### config.mk
export PLATFORM = ihp-sg13g2
export DESIGN_NAME = memory_arbiter_flat
export DESIGN_NICKNAME = d
export VERILOG_FILES = /design/src/rtl/memory_arbiter_if.sv /design/src/rtl/memory_arbiter.sv /design/src/flat_wrapper.sv
export SDC_FILE = /design/constraint.sdc
export NUM_CORES = 1
export LEC_CHECK = 0
export BUFFER_PORTS_ARGS = -buffer_cell sg13g2_buf_2
export CORE_AREA = 25 25 165 168
export DETAILED_ROUTE_END_ITERATION = 6
export DIE_AREA = 0 0 190 193
export GPL_TIMING_DRIVEN = 0
export HOLD_SLACK_MARGIN = 0.12
export PLACE_DENSITY = 0.81
export SLEW_MARGIN = 15
export SYNTH_ARGS = -nofsm -noshare
export SYNTH_HDL_FRONTEND = slang
export SYNTH_SLANG_ARGS = --single-unit
### constraint.sdc
create_clock -name clock -period 5.3 [get_ports clock]
set_clock_uncertainty 0.15 [all_clocks]
set_input_delay 0 -clock clock [delete_from_list [all_inputs] [get_ports clock]]
set_output_delay 0 -clock clock [all_outputs]
set_load 0.005 [all_outputs]
### src/rtl/memory_arbiter_if.sv
// Bundle of requester-side and RAM-side signals shared by memory_arbiter and its environment.
// The slave view is the arbiter; the master view drives requests and models the RAM.
interface memory_arbiter_if #(
    parameter int ADDR_WIDTH = 12
) ();
    logic                  req0;
    logic                  req1;
    logic                  we0;
    logic                  we1;
    logic [ADDR_WIDTH-1:0] addr0;
    logic [ADDR_WIDTH-1:0] addr1;
    logic [31:0]           wdata0;
    logic [31:0]           wdata1;
    logic [3:0]            be0;
    logic [3:0]            be1;
    logic                  gnt0;
    logic                  gnt1;
    logic                  resp0;
    logic                  resp1;
    logic [31:0]           rdata0;
    logic [31:0]           rdata1;
    logic                  busy;
    logic [ADDR_WIDTH-1:0] mem_addr;
    logic                  mem_we;
    logic [31:0]           mem_wdata;
    logic [31:0]           mem_rdata;

    modport slave (
        input  req0, req1, we0, we1, addr0, addr1, wdata0, wdata1, be0, be1, mem_rdata,
        output gnt0, gnt1, resp0, resp1, rdata0, rdata1, busy, mem_addr, mem_we, mem_wdata
    );

    modport master (
        output req0, req1, we0, we1, addr0, addr1, wdata0, wdata1, be0, be1, mem_rdata,
        input  gnt0, gnt1, resp0, resp1, rdata0, rdata1, busy, mem_addr, mem_we, mem_wdata
    );
endinterface

### src/rtl/memory_arbiter.sv
// Round-robin arbiter sharing one word-wide single-port RAM between two requesters,
// turning partial-word stores into read-modify-write so the RAM needs no byte enables.
module memory_arbiter #(
    parameter int ADDR_WIDTH = 12
) (
    input  logic             clock,
    input  logic             reset,
    memory_arbiter_if.slave  bus
);

    typedef enum logic [1:0] {
        ST_IDLE      = 2'd0,
        ST_ACCESS    = 2'd1,
        ST_WAIT      = 2'd2,
        ST_WRITEBACK = 2'd3
    } state_t;

    // Byte k of the result comes from new_word when be[k] is set, else from old_word.
    function automatic logic [31:0] merge_bytes(
        input logic [31:0] old_word,
        input logic [31:0] new_word,
        input logic [3:0]  be
    );
        logic [31:0] merged;
        merged = old_word;
        for (int k = 0; k < 4; k++) begin
            if (be[k]) begin
                merged[8*k +: 8] = new_word[8*k +: 8];
            end else begin
                merged[8*k +: 8] = old_word[8*k +: 8];
            end
        end
        return merged;
    endfunction

    state_t                state_r;
    state_t                state_s;
    logic                  id_r;
    logic                  we_r;
    logic [ADDR_WIDTH-1:0] addr_r;
    logic [31:0]           wdata_r;
    logic [3:0]            be_r;
    logic [31:0]           merged_r;
    logic                  rr_r;

    logic                  grant_s;
    logic                  grant_id_s;
    logic                  resp_s;
    logic                  merge_en_s;
    logic                  mem_we_s;
    logic [ADDR_WIDTH-1:0] mem_addr_s;
    logic [31:0]           mem_wdata_s;

    // State register; reset abandons any in-flight transaction.
    always_ff @(posedge clock or posedge reset) begin
        if (reset) begin
            state_r <= ST_IDLE;
        end else begin
            state_r <= state_s;
        end
    end

    // Next-state, grant selection and RAM strobes.
    always_comb begin
        state_s     = state_r;
        grant_s     = 1'b0;
        grant_id_s  = 1'b0;
        resp_s      = 1'b0;
        merge_en_s  = 1'b0;
        mem_we_s    = 1'b0;
        mem_addr_s  = '0;
        mem_wdata_s = 32'h0000_0000;
        case (state_r)
            ST_IDLE: begin
                if (bus.req0 && bus.req1) begin
                    grant_id_s = rr_r;
                end else if (bus.req1) begin
                    grant_id_s = 1'b1;
                end else begin
                    grant_id_s = 1'b0;
                end
                grant_s = bus.req0 | bus.req1;
                if (grant_s) begin
                    state_s = ST_ACCESS;
                end else begin
                    state_s = ST_IDLE;
                end
            end
            ST_ACCESS: begin
                mem_addr_s = addr_r;
                if (we_r && (be_r == 4'hF)) begin
                    mem_we_s    = 1'b1;
                    mem_wdata_s = wdata_r;
                    resp_s      = 1'b1;
                    state_s     = ST_IDLE;
                end else if (we_r && (be_r == 4'h0)) begin
                    resp_s  = 1'b1;
                    state_s = ST_IDLE;
                end else begin
                    state_s = ST_WAIT;
                end
            end
            ST_WAIT: begin
                mem_addr_s = addr_r;
                if (!we_r) begin
                    resp_s  = 1'b1;
                    state_s = ST_IDLE;
                end else begin
                    merge_en_s = 1'b1;
                    state_s    = ST_WRITEBACK;
                end
            end
            ST_WRITEBACK: begin
                mem_addr_s  = addr_r;
                mem_we_s    = 1'b1;
                mem_wdata_s = merged_r;
                resp_s      = 1'b1;
                state_s     = ST_IDLE;
            end
            default: begin
                state_s = ST_IDLE;
            end
        endcase
    end

    // Capture the granted request and hand round-robin priority to the other port.
    always_ff @(posedge clock or posedge reset) begin
        if (reset) begin
            id_r    <= 1'b0;
            we_r    <= 1'b0;
            addr_r  <= '0;
            wdata_r <= 32'h0000_0000;
            be_r    <= 4'h0;
            rr_r    <= 1'b0;
        end else if (grant_s) begin
            id_r    <= grant_id_s;
            we_r    <= grant_id_s ? bus.we1    : bus.we0;
            addr_r  <= grant_id_s ? bus.addr1  : bus.addr0;
            wdata_r <= grant_id_s ? bus.wdata1 : bus.wdata0;
            be_r    <= grant_id_s ? bus.be1    : bus.be0;
            rr_r    <= ~grant_id_s;
        end else begin
            id_r    <= id_r;
            we_r    <= we_r;
            addr_r  <= addr_r;
            wdata_r <= wdata_r;
            be_r    <= be_r;
            rr_r    <= rr_r;
        end
    end

    // Merged word for a partial store, built from the RAM word read in ACCESS.
    always_ff @(posedge clock or posedge reset) begin
        if (reset) begin
            merged_r <= 32'h0000_0000;
        end else if (merge_en_s) begin
            merged_r <= merge_bytes(bus.mem_rdata, wdata_r, be_r);
        end else begin
            merged_r <= merged_r;
        end
    end

    // Grants are combinational from req, so reset must mask them explicitly.
    assign bus.gnt0      = grant_s & ~grant_id_s & ~reset;
    assign bus.gnt1      = grant_s &  grant_id_s & ~reset;
    assign bus.resp0     = resp_s & ~id_r;
    assign bus.resp1     = resp_s &  id_r;
    assign bus.rdata0    = bus.resp0 ? bus.mem_rdata : 32'h0000_0000;
    assign bus.rdata1    = bus.resp1 ? bus.mem_rdata : 32'h0000_0000;
    assign bus.busy      = (state_r != ST_IDLE);
    assign bus.mem_we    = mem_we_s;
    assign bus.mem_addr  = mem_addr_s;
    assign bus.mem_wdata = mem_wdata_s;

endmodule
### src/flat_wrapper.sv
// flat-port wrapper written by rule: the top's interface ports become plain ports
module memory_arbiter_flat 
#(
    parameter int ADDR_WIDTH = 12
)
  (clock, reset, bus_req0, bus_req1, bus_we0, bus_we1, bus_addr0, bus_addr1, bus_wdata0, bus_wdata1, bus_be0, bus_be1, bus_mem_rdata, bus_gnt0, bus_gnt1, bus_resp0, bus_resp1, bus_rdata0, bus_rdata1, bus_busy, bus_mem_addr, bus_mem_we, bus_mem_wdata);
  memory_arbiter_if #(.ADDR_WIDTH(ADDR_WIDTH)) bus_i ();
  input  logic clock;
  input  logic reset;
  input wire logic [$bits(bus_i.req0)-1:0] bus_req0;
  input wire logic [$bits(bus_i.req1)-1:0] bus_req1;
  input wire logic [$bits(bus_i.we0)-1:0] bus_we0;
  input wire logic [$bits(bus_i.we1)-1:0] bus_we1;
  input wire logic [$bits(bus_i.addr0)-1:0] bus_addr0;
  input wire logic [$bits(bus_i.addr1)-1:0] bus_addr1;
  input wire logic [$bits(bus_i.wdata0)-1:0] bus_wdata0;
  input wire logic [$bits(bus_i.wdata1)-1:0] bus_wdata1;
  input wire logic [$bits(bus_i.be0)-1:0] bus_be0;
  input wire logic [$bits(bus_i.be1)-1:0] bus_be1;
  input wire logic [$bits(bus_i.mem_rdata)-1:0] bus_mem_rdata;
  output wire logic [$bits(bus_i.gnt0)-1:0] bus_gnt0;
  output wire logic [$bits(bus_i.gnt1)-1:0] bus_gnt1;
  output wire logic [$bits(bus_i.resp0)-1:0] bus_resp0;
  output wire logic [$bits(bus_i.resp1)-1:0] bus_resp1;
  output wire logic [$bits(bus_i.rdata0)-1:0] bus_rdata0;
  output wire logic [$bits(bus_i.rdata1)-1:0] bus_rdata1;
  output wire logic [$bits(bus_i.busy)-1:0] bus_busy;
  output wire logic [$bits(bus_i.mem_addr)-1:0] bus_mem_addr;
  output wire logic [$bits(bus_i.mem_we)-1:0] bus_mem_we;
  output wire logic [$bits(bus_i.mem_wdata)-1:0] bus_mem_wdata;
  assign bus_i.req0 = bus_req0;
  assign bus_i.req1 = bus_req1;
  assign bus_i.we0 = bus_we0;
  assign bus_i.we1 = bus_we1;
  assign bus_i.addr0 = bus_addr0;
  assign bus_i.addr1 = bus_addr1;
  assign bus_i.wdata0 = bus_wdata0;
  assign bus_i.wdata1 = bus_wdata1;
  assign bus_i.be0 = bus_be0;
  assign bus_i.be1 = bus_be1;
  assign bus_i.mem_rdata = bus_mem_rdata;
  assign bus_gnt0 = bus_i.gnt0;
  assign bus_gnt1 = bus_i.gnt1;
  assign bus_resp0 = bus_i.resp0;
  assign bus_resp1 = bus_i.resp1;
  assign bus_rdata0 = bus_i.rdata0;
  assign bus_rdata1 = bus_i.rdata1;
  assign bus_busy = bus_i.busy;
  assign bus_mem_addr = bus_i.mem_addr;
  assign bus_mem_we = bus_i.mem_we;
  assign bus_mem_wdata = bus_i.mem_wdata;
  memory_arbiter #(.ADDR_WIDTH(ADDR_WIDTH)) u_core (.clock(clock), .reset(reset), .bus(bus_i));
endmodule
=== Word-level counts from Yosys, hierarchy flattened ===
Index checks and enable logic that the tools add are counted.
W data, S select, Z words.

* Equal/unequal tests: 4
* Multiplexer cells: 30
* Bitwise logic cells: 10
* Reduce and logical (&&, ||, !) cells: 7

{| class="wikitable"
|+ Operators with widths
! kind !! count
|-
| $mux W32 || 4
|-
| $pmux W32 S2 || 1
|-
| $mux W8 || 4
|-
| $mux W12 || 2
|-
| $mux W1 || 12
|-
| $pmux W2 S4 || 1
|-
| $and A1 B1 Y1 || 6
|-
| $mux W2 || 3
|-
| $eq A2 B2 Y1 const B || 2
|-
| $eq A4 B4 Y1 const B || 1
|-
| $logic_not A4 Y1 || 1
|-
| $mux W4 || 1
|-
| $logic_and A1 B1 Y1 || 3
|-
| $not A1 Y1 || 3
|-
| $pmux W1 S3 || 1
|-
| $reduce_or A3 Y1 || 1
|-
| $eq A2 B1 Y1 const B || 1
|-
| $logic_not A2 Y1 || 1
|-
| $pmux W1 S2 || 1
|-
| $reduce_bool A2 Y1 || 1
|-
| $or A1 B1 Y1 || 1
|}

* Register bits after elaboration: 85
* Bits of input ports: 134
* Output and inout port bits: 114
* Word-level logic and storage cells: 59

=== Logic depth before layout (Yosys ltp) ===
Gate-level depths: netlist (run 1).

* Depth in word-level cells: 7
* Depth in mapped cells: 8
* Gate-level depth less buffers: 4

=== Least setup slack after synthesis (run 1) ===
OpenSTA, ideal clock, no wires.

* Path type: input-to-output
* From: input reset
* To: output bus_gnt0
* Arrival time: 1.511 ns
* Required time: 5.150 ns
* Setup slack: 3.639 ns
* Stages on the path: 2
* Buffers on the path: 0
* Path through: inv_1 > and2_1

* Word-level cells in the longest chain between the ends: 2

{| class="wikitable"
|+ Ends and longest elaborated chain
! element !! line !! source
|-
| start, declared || flat_wrapper.sv:9 || <nowiki>input logic reset;</nowiki>
|-
| $not A1 Y1 || memory_arbiter.sv:164 || <nowiki>assign bus.gnt0 = grant_s & ~grant_id_s & ~reset;</nowiki>
|-
| $and A1 B1 Y1 || memory_arbiter.sv:164 ||
|-
| end, declared || flat_wrapper.sv:21 || <nowiki>output wire logic [$bits(bus_i.gnt0)-1:0] bus_gnt0;</nowiki>
|}

No other way between the ends.

=== Worst setup path after layout (run 1) ===
* From: register u_core.state_r[0]
* To: register u_core.wdata_r[25]

* Word-level cells in the longest chain between the ends: 3
* Elaborated cells between the ends (all ways): 4
* Classes of those cells: mux (3); reduce/logical (1)

{| class="wikitable"
|+ Ends and longest elaborated chain
! element !! line !! source
|-
| start, declared || memory_arbiter.sv:36 || <nowiki>state_t state_r;</nowiki>
|-
| start signal, assigned || memory_arbiter.sv:59 || <nowiki>state_r <= state_s;</nowiki>
|-
| $logic_not A2 Y1 * || memory_arbiter.sv:73 || <nowiki>case (state_r)</nowiki>
|-
| $mux W1 || memory_arbiter.sv:73 ||
|-
| $mux W32 || memory_arbiter.sv:139 || <nowiki>wdata_r <= grant_id_s ? bus.wdata1 : bus.wdata0;</nowiki>
|-
| end signal, assigned || memory_arbiter.sv:139 ||
|-
| end signal, assigned || memory_arbiter.sv:146 || <nowiki>wdata_r <= wdata_r;</nowiki>
|-
| end, declared || memory_arbiter.sv:41 || <nowiki>logic [31:0] wdata_r;</nowiki>
|}

Every way passes the cells marked *; elsewhere a longest branch is shown, timed or not.
A chain may end at the register's enable or synchronous reset.

==> results of run 1 <==
[final cells by class]
| cell class | count | area (µm²) |
|---|---|---|
| fill | 704 | 3670 |
| clock inverter | 11 | 59.9 |
| multi-input combinational | 522 | 4610 |
| timing repair buffer | 483 | 5440 |
| clock buffer | 17 | 749 |
| inverter | 4 | 21.8 |
| sequential | 85 | 4160 |
| buffer | 63 | 749 |
[cells by family after synthesis]
kind of cell,count (synthesis)
AO/OA/AOI/OAI,199
buffers and inverters,67
flip-flops,85
AND/OR/NAND/NOR,323
[through the flow]
step,cells,utilization (%),hold slack (ps),setup slack [ps],total power [µW]
2_1_floorplan,674,-,-91.7,3450,2230
3_3_place_gp,921,60.5,53.8,2780,2660
3_5_place_dp,993,63.2,53.6,3400,2770
4_1_cts,1185,81.1,121,2580,3810
5_1_grt,1185,81.1,129,2320,4090
6_report,1185,81.1,135,2460,3910
[critical path, delay by kind of cell, from the launching register on]
| kind | cells | cell delay, ps |
|---|---|---|
| buf+inv | 8 | 1850 |
| simple gates | 2 | 340 |
| compound gates | 2 | 200 |
| flops | 1 | 170 |
[registers in the layout, indices dropped and copies added, names as in the netlist]
| signal | cells |
|---|---|
| u_core.id_r | 1 |
| u_core.rr_r | 1 |
| u_core.wdata_r | 32 |
| u_core.addr_r | 12 |
| u_core.be_r | 4 |
| u_core.state_r | 2 |
| u_core.merged_r | 32 |
| u_core.we_r | 1 |
[cell usage in the layout (no fill, tap or decap)]
master,instances
and3_1,2
buf_1,100
and4_1,1
buf_4,2
dfrbpq_1,85
a21oi_1,82
and2_1,67
nand3b_1,2
a21o_1,1
nor2_1,50
inv_1,15
a22oi_1,32
buf_8,11
dlygate4sd3_1,164
nor2b_1,109
nand2_1,84
nor4_2,1
nand2b_1,3
buf_2,268
nor3_2,3
o21ai_1,84
nor2_2,1
buf_16,18
[per-layer routing]
layer | vias up | part of all wire, %
Metal1 | 3318 | -
Metal2 | 3404 | 49
Metal3 | 474 | 40
Metal4 | 14 | 10
Metal5 | - | 0.32
[worst max path at each step]
stage | startpoint | endpoint | slack, ps
floorplan | reset | u_core.addr_r[0] | 3450
global placement | reset | u_core.merged_r[19] | 2780
detailed placement | u_core.be_r[1] | bus_rdata1[4] | 3400
CTS | u_core.state_r[0] | u_core.wdata_r[25] | 2580
global route | u_core.state_r[0] | u_core.wdata_r[25] | 2320
finish | u_core.state_r[0] | u_core.wdata_r[25] | 2460
[power groups by stage]
stage | Sequential (µW) | Clock, µW | Combinational [µW]
after floorplan | 1400 | 0 | 836
final | 1430 | 679 | 1800
after global routing | 1450 | 705 | 1930
after detailed placement | 1430 | 0 | 1340
after CTS | 1420 | 681 | 1710
after global placement | 1430 | 0 | 1230
==> metrics, run 1 <==
number of clock sinks=85; Tmin final=2840 ps; top-area cell type share of the netlist area=43.6%; global route hottest layer=Metal2; max-fanout violation count=1; sequential power share=36.6%; count of unique library cells instantiated by Yosys=22; area of the core=19500 µm²; arrival time at the worst endpoint=2870 ps; Metal2 track demand over resource in global routing=36.2%; Clock Pin Slew Worst Setup and Hold Paths=30 ps; Post-synth top cells=109 x nor2b_1, 85 x dfrbpq_1, 84 x nand2_1, 84 x o21ai_1, 82 x a21oi_1; Final Hold Violating Endpoints=0; Detail Route Metal3 WL=15400 µm; io pins=248; slew margin rel.=82.2%; Worst Path Required=5330 ps; accumulated negative setup slack=0 ps; Switch Pwr=1180 µW; power density over the cells=247 nW/µm²; well tap count=0; FF-to-FF Start=u_core.state_r[0]; Synth Warn #=1; fraction of Metal4 tracks used by global routing=2.04%; endpoint of the worst hold path=u_core.addr_r[3]; First-pass DRT Iterations=5; Metal3 demand-to-capacity share in global routing=19.0%; Mapped Avg Cell Area=14.2 µm²; share of synthesized cell area in and, or, nand and nor gates=28.7%; final wirelength=38300 µm; number of DRC markers after the initial detailed-route iteration=591; placed wire-length estimate after detailed placement=26300 µm; antenna fix cells=0; switching part of the total power=30.2%; portion of the post-synthesis area used by sequential elements=43.6%; Die Y=193 µm; fraction of synthesized cell area in xor and xnor cells=0%; TritonCTS Buffers=17; number of global-route vias before repair=7021; worst r2r path cells=12; highest fanout seen on the critical path=8; Setup crit start kind=flip-flop; ordered list of cells on the worst path=buf_4 > buf_1 > nor2_2 > and3_1 > dlygate4sd3_1 > buf_2 > buf_2 > buf_1 > a21oi_1 > dlygate4sd3_1 > o21ai_1 > dlygate4sd3_1; synthesized area=9550 µm²; TritonCTS clock tree=done; Post-Layout Inst Area=15800 µm²; worst-case register-to-register setup slack=2460 ps; synthesized net count=808; most common cell in the synthesized netlist=nor2b_1; Post-layout nets=1310; kind of end point of the critical path=flip-flop; period utilization=53.6%; measured slew at the worst slew-check pin=445 ps; count of state elements after synthesis=85; weighted congestion at the end of routability-driven global placement=0.587; Routed Metal2 length=18900 µm; Metal4 layer wire length in the routed design=3870 µm; worst voltage drop across the vdd grid=5.02 mV; die boundary width=190 µm; status=finished, violations left; dominant combinational cell family by area after synthesis=simple AND/OR/NAND/NOR gates; Final Max Tran Viols=0; count of instances resized after the clock tree is built=0; WS Path Type=flip-flop to flip-flop; number of remaining DRC errors=0; Min-Delay Path Depth=4; number of max-cap violations=0; clock share of power=17.4%; largest cells by area after synthesis=dfrbpq_1 44%, nor2b_1 10%, o21ai_1 8.0%; CP most frequent cell=dlygate4sd3_1; Critical Path Slowest Stage Cell=dlygate4sd3_1; latest clock arrival within the worst-skew pair=290 ps; violated checks=max-fanout violations; DIE AREA=36700 µm²; Leak=0.410 µW; overall track demand over capacity in global routing=13.7%; DR vias/cell=6.08; quantity of hold-fixing buffers added after cts=164; RSZ-0062 raised after global routing=no; largest area contributor in the netlist=dfrbpq_1; initial antenna violation count=0; gate count after technology mapping=674; maximum level of the CTS H-tree=4; highest cell delay on the worst timing path=410 ps; pin count of the biggest net entering global routing=17; initial core utilization=49.0%; fmax=352 MHz; number of core rows=37; CTS Buffer Depth=2; via count of the routed design=7210; Placed Instance Area=12300 µm²; portion of total power attributed to combinational logic=46.0%; per-cell routed wire length=32.3 µm; fraction of the mapped netlist area in compound gates=19.5%; root buf cell=buf_8; post-detailed-route count of antenna-violating nets=0; Cell Int Power=2730 µW; worst reg2reg path endpoint=u_core.wdata_r[25]; Overflow after GRT=0; first-pass GRT wire length=55100 µm; Synth-to-Final Area Change=65.5%; number of input and output port buffers inserted=247; fraction of layout instances using a drive strength above 1=25.7%; Setup Fix Bufs, Post-CTS=0; Most used DFF post-synth=dfrbpq_1; Tightest Hold Check Type=input pin to flip-flop; origin of the worst min-delay path=bus_addr0[3]; Final Setup Violations=0; mux contribution to synthesized area=0%
Note: power is estimated with default switching activity, not from simulation.
==> inputs of run 2 (changes only) <==
Settings changed: CORE_AREA 25 25 165 168 to 25 25 172 175, DIE_AREA 0 0 190 193 to 0 0 197 200, PLACE_DENSITY 0.81 to 0.77.
Clock period 5.3 ns to 2.4 ns, I/O delays scaled along.
==> run 2 against run 1 <==
  * The flow still finishes with violations (max-fanout violations)
  * Via count shrank 4.8%
  * Largest cell class unchanged
  * Flip-flop and latch count stayed put
  * Fmax rose by 25%
  * Non-clock buffer count is 13 lower
  * Critical endpoint is now u_core.addr_r[11]
==> metrics, run 2 (synthesized netlist as in run 1, its figures left out) <==
worst hold margin=136 ps (+1.15 ps); number of core rows=39 (+5.4%); number of global-route vias before repair=6789 (-3.3%); Setup crit start kind=flip-flop; accumulated negative setup slack=0 ps (unchanged); Tmin final=2280 ps (-563 ps); antenna fix cells=0 (unchanged); io pins=248 (unchanged); period utilization=94.9% (+41 points); number of max-cap violations=0 (unchanged); Leak=0.536 µW (+31%); latest clock arrival within the worst-skew pair=290 ps (about the same); DR vias/cell=5.85 (-3.8%); worst setup slack before clock tree synthesis=404 ps (-2990 ps); maximum level of the CTS H-tree=4 (unchanged); Tightest Hold Check Type=flip-flop to flip-flop; kind of end point of the critical path=flip-flop; Final Setup Violations=0 (unchanged); fmax=439 MHz (+25%); initial core utilization=44.2% (-4.8 points); number of DRC markers after the initial detailed-route iteration=560 (-5.2%); most common cell after layout, fill and taps aside=buf_2; Clock Pin Slew Worst Setup and Hold Paths=30 ps (about the same); Worst Path Required=2420 ps (-2910 ps); RSZ-0062 raised after global routing=no; highest cell delay on the worst timing path=400 ps (about the same); area of the core=21600 µm² (+11%); die boundary width=197 µm (+3.7%); fraction of layout instances using a drive strength above 1=26.3% (+0.63 points); final wirelength=36500 µm (-4.7%); number of remaining DRC errors=0 (unchanged); well tap count=0 (unchanged); CTS Buffer Depth=2 (unchanged); CP delay by family, top=buffers and inverters; via count of the routed design=6862 (-4.8%); root buf cell=buf_8; per-cell routed wire length=31.1 µm (-3.6%); number of clock sinks=85 (unchanged); worst setup margin=122 ps (-2340 ps); Final Max Tran Viols=0 (unchanged); Synth-to-Final Area Change=63.3%; highest-count cells in the layout ignoring fill and taps=270 x buf_2, 147 x dlygate4sd3_1, 109 x nor2b_1, 100 x buf_1, 85 x dfrbpq_1; arrival time at the worst endpoint=2300 ps (-570 ps); Post-layout nets=1297 (-0.99%); violated checks=max-fanout violations; status=finished, violations left; number of buffer and inverter stages on the critical path=7 (-1); Overflow after GRT=0 (unchanged); WS Path Type=flip-flop to flip-flop; first-pass GRT wire length=52700 µm (-4.2%); slew margin rel.=89.7% (+7.5 points); TritonCTS clock tree=done; highest fanout seen on the critical path=8 (unchanged); largest registers ranked by flip-flop count=u_core.merged_r (32), u_core.wdata_r (32), u_core.addr_r (12); First-pass DRT Iterations=4 (-1); weighted congestion at the end of routability-driven global placement=0.596 (+1.7%); overall track demand over capacity in global routing=12.1% (-1.6 points); max-fanout violation count=1 (unchanged); initial antenna violation count=0 (unchanged); measured slew at the worst slew-check pin=258 ps (-187 ps); placed wire-length estimate after detailed placement=26300 µm (+0.22%); TritonCTS Buffers=17 (unchanged); post-detailed-route count of antenna-violating nets=0 (unchanged); Die Y=200 µm (+3.6%); ordered list of cells on the worst path=buf_4 > buf_1 > nor2_2 > nor2b_1 > buf_2 > buf_8 > buf_1 > a21oi_1 > dlygate4sd3_1 > o21ai_1 > dlygate4sd3_1; worst voltage drop across the vdd grid=13.2 mV (+160%); number of input and output port buffers inserted=247 (unchanged); Final Hold Violating Endpoints=0 (unchanged); pin count of the biggest net entering global routing=17 (unchanged); power density over the cells=550 nW/µm² (+120%); Critical Path Slowest Stage Cell=dlygate4sd3_1; overall power of the completed layout=8580 µW (+120%); DIE AREA=39400 µm² (+7.4%)
[run 2: layout make-up]
type	count	area, µm²
fillers	970	6000
repair buffers	470	5230
multi-input cells	522	4610
flip-flops and latches	85	4160
clock buffers	17	749
plain buffers	63	749
clock inverters	11	59.9
inverters	4	21.8
[run 2: worst min-delay path, stage by stage (launching register included)]
cell and delay, ps:
dfrbpq_1 180, nand2_1 40, o21ai_1 40
[run 2: path summary, 6_finish.rpt]
kind                                    start                 end  slack (ps)  depth (start not counted)
setup / recovery            u_core.state_r[0]   u_core.addr_r[11]         120                         11
hold / removal             u_core.merged_r[2]  u_core.merged_r[2]         140                          2
setup reg to reg            u_core.state_r[0]   u_core.addr_r[11]         120                         11
hold reg to reg            u_core.merged_r[2]  u_core.merged_r[2]         140                          2
max in group asynchronous               reset  u_core.wdata_r[18]        1190                          6
min in group asynchronous               reset   u_core.wdata_r[4]         460                          5
[run 2: repair_timing]
item	in CTS	in global routing
hold buffers	147	0
setup buffers	0	6
gates resized for setup	0	1
hold endpoints to repair	146	0
setup endpoints to repair	0	39
[run 2: report_power, final]
| part | total [µW] | internal (µW) | switching (µW) |
|---|---|---|---|
| clock | 1500 | 1010 | 488 |
| combinational | 3920 | 2100 | 1810 |
| sequential | 3160 | 2890 | 279 |
[run 2: layer usage]
metal   wire length, µm  vias to the layer above  share of wire [%]  global-route usage, %
Metal2            19100                     3258                 52                   31.8
Metal5               52                        -               0.14                      0
Metal4             1820                        9                5.0                  0.182
Metal1                -                     3288                  -                      -
Metal3            15500                      307                 42                   17.9
[run 2: per-stage QoR]
step / util [%] / std cells / instance area [µm²]
after floorplan: - / 674 / 9550
after global placement: 54.6 / 921 / 11800
after detailed placement: 57.0 / 991 / 12300
after CTS: 71.8 / 1166 / 15500
after global routing: 72.2 / 1172 / 15600
final: 72.2 / 1172 / 15600
==> inputs of run 3 (changes only) <==
Settings changed: CTS_BUF_LIST set to sg13g2_buf_16.
==> run 3 against run 2 <==
  * Non-clock buffer count shrank 18
  * Die area unchanged
  * Register-to-register slack improved by 70 ps
  * Via count is 0.39% lower
  * Largest power group unchanged
  * The run still ends with max-fanout violations unresolved
==> metrics, run 3 (synthesized netlist as in run 1, its figures left out) <==
fraction of layout instances using a drive strength above 1=26.4% (+0.15 points); Routed Metal2 length=18800 µm (-1.6%); number of input and output port buffers inserted=247 (unchanged); slew margin rel.=79.8% (-9.9 points); antenna fix cells=0 (unchanged); highest-count cells in the layout ignoring fill and taps=269 x buf_2, 134 x dlygate4sd3_1, 109 x nor2b_1, 98 x buf_1, 85 x dfrbpq_1; DR vias/cell=5.92 (+1.2%); placed wire-length estimate after detailed placement=26300 µm (unchanged); Final Setup Violations=0 (unchanged); number of remaining DRC errors=0 (unchanged); Tmin final=2240 ps (-39.4 ps); number of global-route vias before repair=6812 (+0.34%); root buf cell=buf_16; io pins=248 (unchanged); pin count of the biggest net entering global routing=17 (unchanged); Setup crit start kind=flip-flop; initial core utilization=44.2% (unchanged); portion of total power attributed to combinational logic=44.9% (-0.8 points); Overflow after GRT=0 (unchanged); latest clock arrival within the worst-skew pair=210 ps (-80 ps); die boundary width=197 µm (unchanged); number of max-cap violations=0 (unchanged); max-fanout violation count=1 (unchanged); CP delay by family, top=simple AND/OR/NAND/NOR gates; Tightest Hold Check Type=flip-flop to flip-flop; number of buffer and inverter stages on the critical path=5 (-2); arrival time at the worst endpoint=2090 ps (-210 ps); Post-layout nets=1279 (-1.4%); highest cell delay on the worst timing path=420 ps (+20 ps); final wirelength=36500 µm (about the same); clock share of power=17.9% (+0.4 points); measured slew at the worst slew-check pin=506 ps (+247 ps); Post-Layout Inst Area=15300 µm² (-1.7%); post-layout utilization of the core=71.0% (-1.2 points); overall track demand over capacity in global routing=12.1% (+0.069 points); Leak=0.542 µW (+1.0%); Placed Instance Area=12300 µm² (unchanged); via count of the routed design=6835 (-0.39%); CTS Buffer Depth=2 (unchanged); largest registers ranked by flip-flop count=u_core.merged_r (32), u_core.wdata_r (32), u_core.addr_r (12); fmax=447 MHz (+1.8%); Final Hold Violating Endpoints=0 (unchanged); Die Y=200 µm (unchanged); kind of end point of the critical path=output port; TritonCTS Buffers=17 (unchanged); First-pass DRT Iterations=4 (unchanged); most common cell after layout, fill and taps aside=buf_2; maximum level of the CTS H-tree=4 (unchanged); ordered list of cells on the worst path=buf_16 > buf_1 > and4_1 > nor3_2 > nor3_2 > buf_8 > buf_1 > and2_1 > buf_2; number of clock sinks=85 (unchanged); initial antenna violation count=0 (unchanged); TritonCTS clock tree=done; RSZ-0062 raised after global routing=no; switching part of the total power=30.1% (about the same); DIE AREA=39400 µm² (unchanged); worst voltage drop across the vdd grid=10.0 mV (-24%); number of core rows=39 (unchanged); period utilization=93.3% (-1.6 points); Worst Path Required=2250 ps (-170 ps); highest fanout seen on the critical path=8 (unchanged); area of the core=21600 µm² (unchanged); well tap count=0 (unchanged); WS Path Type=flip-flop to output port; weighted congestion at the end of routability-driven global placement=0.596 (unchanged); number of DRC markers after the initial detailed-route iteration=554 (-1.1%); power density over the cells=556 nW/µm² (+0.96%); Cell Int Power=5950 µW (-0.73%); first-pass GRT wire length=52900 µm (+0.37%); Metal4 layer wire length in the routed design=2140 µm (+18%); sequential power share=37.2% (+0.3 points); Switch Pwr=2560 µW (-0.73%); Clock Pin Slew Worst Setup and Hold Paths=30 ps (about the same); Detail Route Metal3 WL=15500 µm (about the same); per-cell routed wire length=31.6 µm (+1.5%); Critical Path Slowest Stage Cell=nor3_2; post-detailed-route count of antenna-violating nets=0 (unchanged); Synth-to-Final Area Change=60.5%; violated checks=max-fanout violations; Final Max Tran Viols=0 (unchanged); status=finished, violations left
==> run 3: final cells by class <==
class	instances	area, µm²
Buffer	63	749
Clock buffer	17	771
Clock inverter	11	59.9
Fill cell	1012	6260
Inverter	4	21.8
Multi-Input combinational cell	522	4610
Sequential cell	85	4160
Timing Repair Buffer	452	4950
==> run 3: metal layers <==
metal	vias to the layer above	track usage (%)	part of all wire, %
Metal1	3251	-	-
Metal2	3270	31.7	52
Metal3	308	17.9	42
Metal4	6	0.638	5.9
Metal5	-	0	0.071
==> run 3: what timing repair did <==
| action | 4_1_cts | 5_1_grt |
|---|---|---|
| resized for setup | 0 | 1 |
| hold buffers | 134 | 0 |
| setup buffers | 0 | 1 |
| setup endpoints to repair | 0 | 9 |
| endpoints found under the hold margin | 145 | 0 |
==> run 3: power groups by stage <==
| stage | Combinational (µW) | Sequential (µW) | Clock (µW) |
|---|---|---|---|
| after floorplan | 1850 | 3080 | 0 |
| after global placement | 2750 | 3160 | 0 |
| after detailed placement | 2990 | 3170 | 0 |
| after CTS | 3700 | 3150 | 1520 |
| after global routing | 4160 | 3210 | 1580 |
| final | 3830 | 3160 | 1520 |
==> run 3: final timing paths <==
kind | startpoint | endpoint | slack [ps] | depth (start not counted)
worst max-delay path | u_core.be_r[1] | bus_rdata0[6] | 160 | 9
worst min-delay path | u_core.merged_r[5] | u_core.merged_r[5] | 130 | 2
worst max register to register | u_core.state_r[0] | u_core.wdata_r[31] | 190 | 11
worst min register to register | u_core.merged_r[5] | u_core.merged_r[5] | 130 | 2
max in group asynchronous | reset | u_core.wdata_r[18] | 1470 | 5
min in group asynchronous | reset | u_core.wdata_r[4] | 180 | 4
==> run 3: through the flow <==
stage	hold WS, ps	setup slack (ps)	TNS (ps)	instances	power, µW
6_report	135	161	0	1154	8520
5_1_grt	143	13.6	0	1154	8950
4_1_cts	133	54.4	0	1153	8380
3_5_place_dp	53.5	404	0	991	6160
3_3_place_gp	52.5	-143	-9750	921	5910
2_1_floorplan	-91.7	554	0	674	4930
==> run 3: worst register-to-register path: cells and delay by family, from the launching register on <==
kind	cells	stage delay (ps)
simple gates	2	250
buf+inv	7	1410
flops	1	170
compound gates	2	130
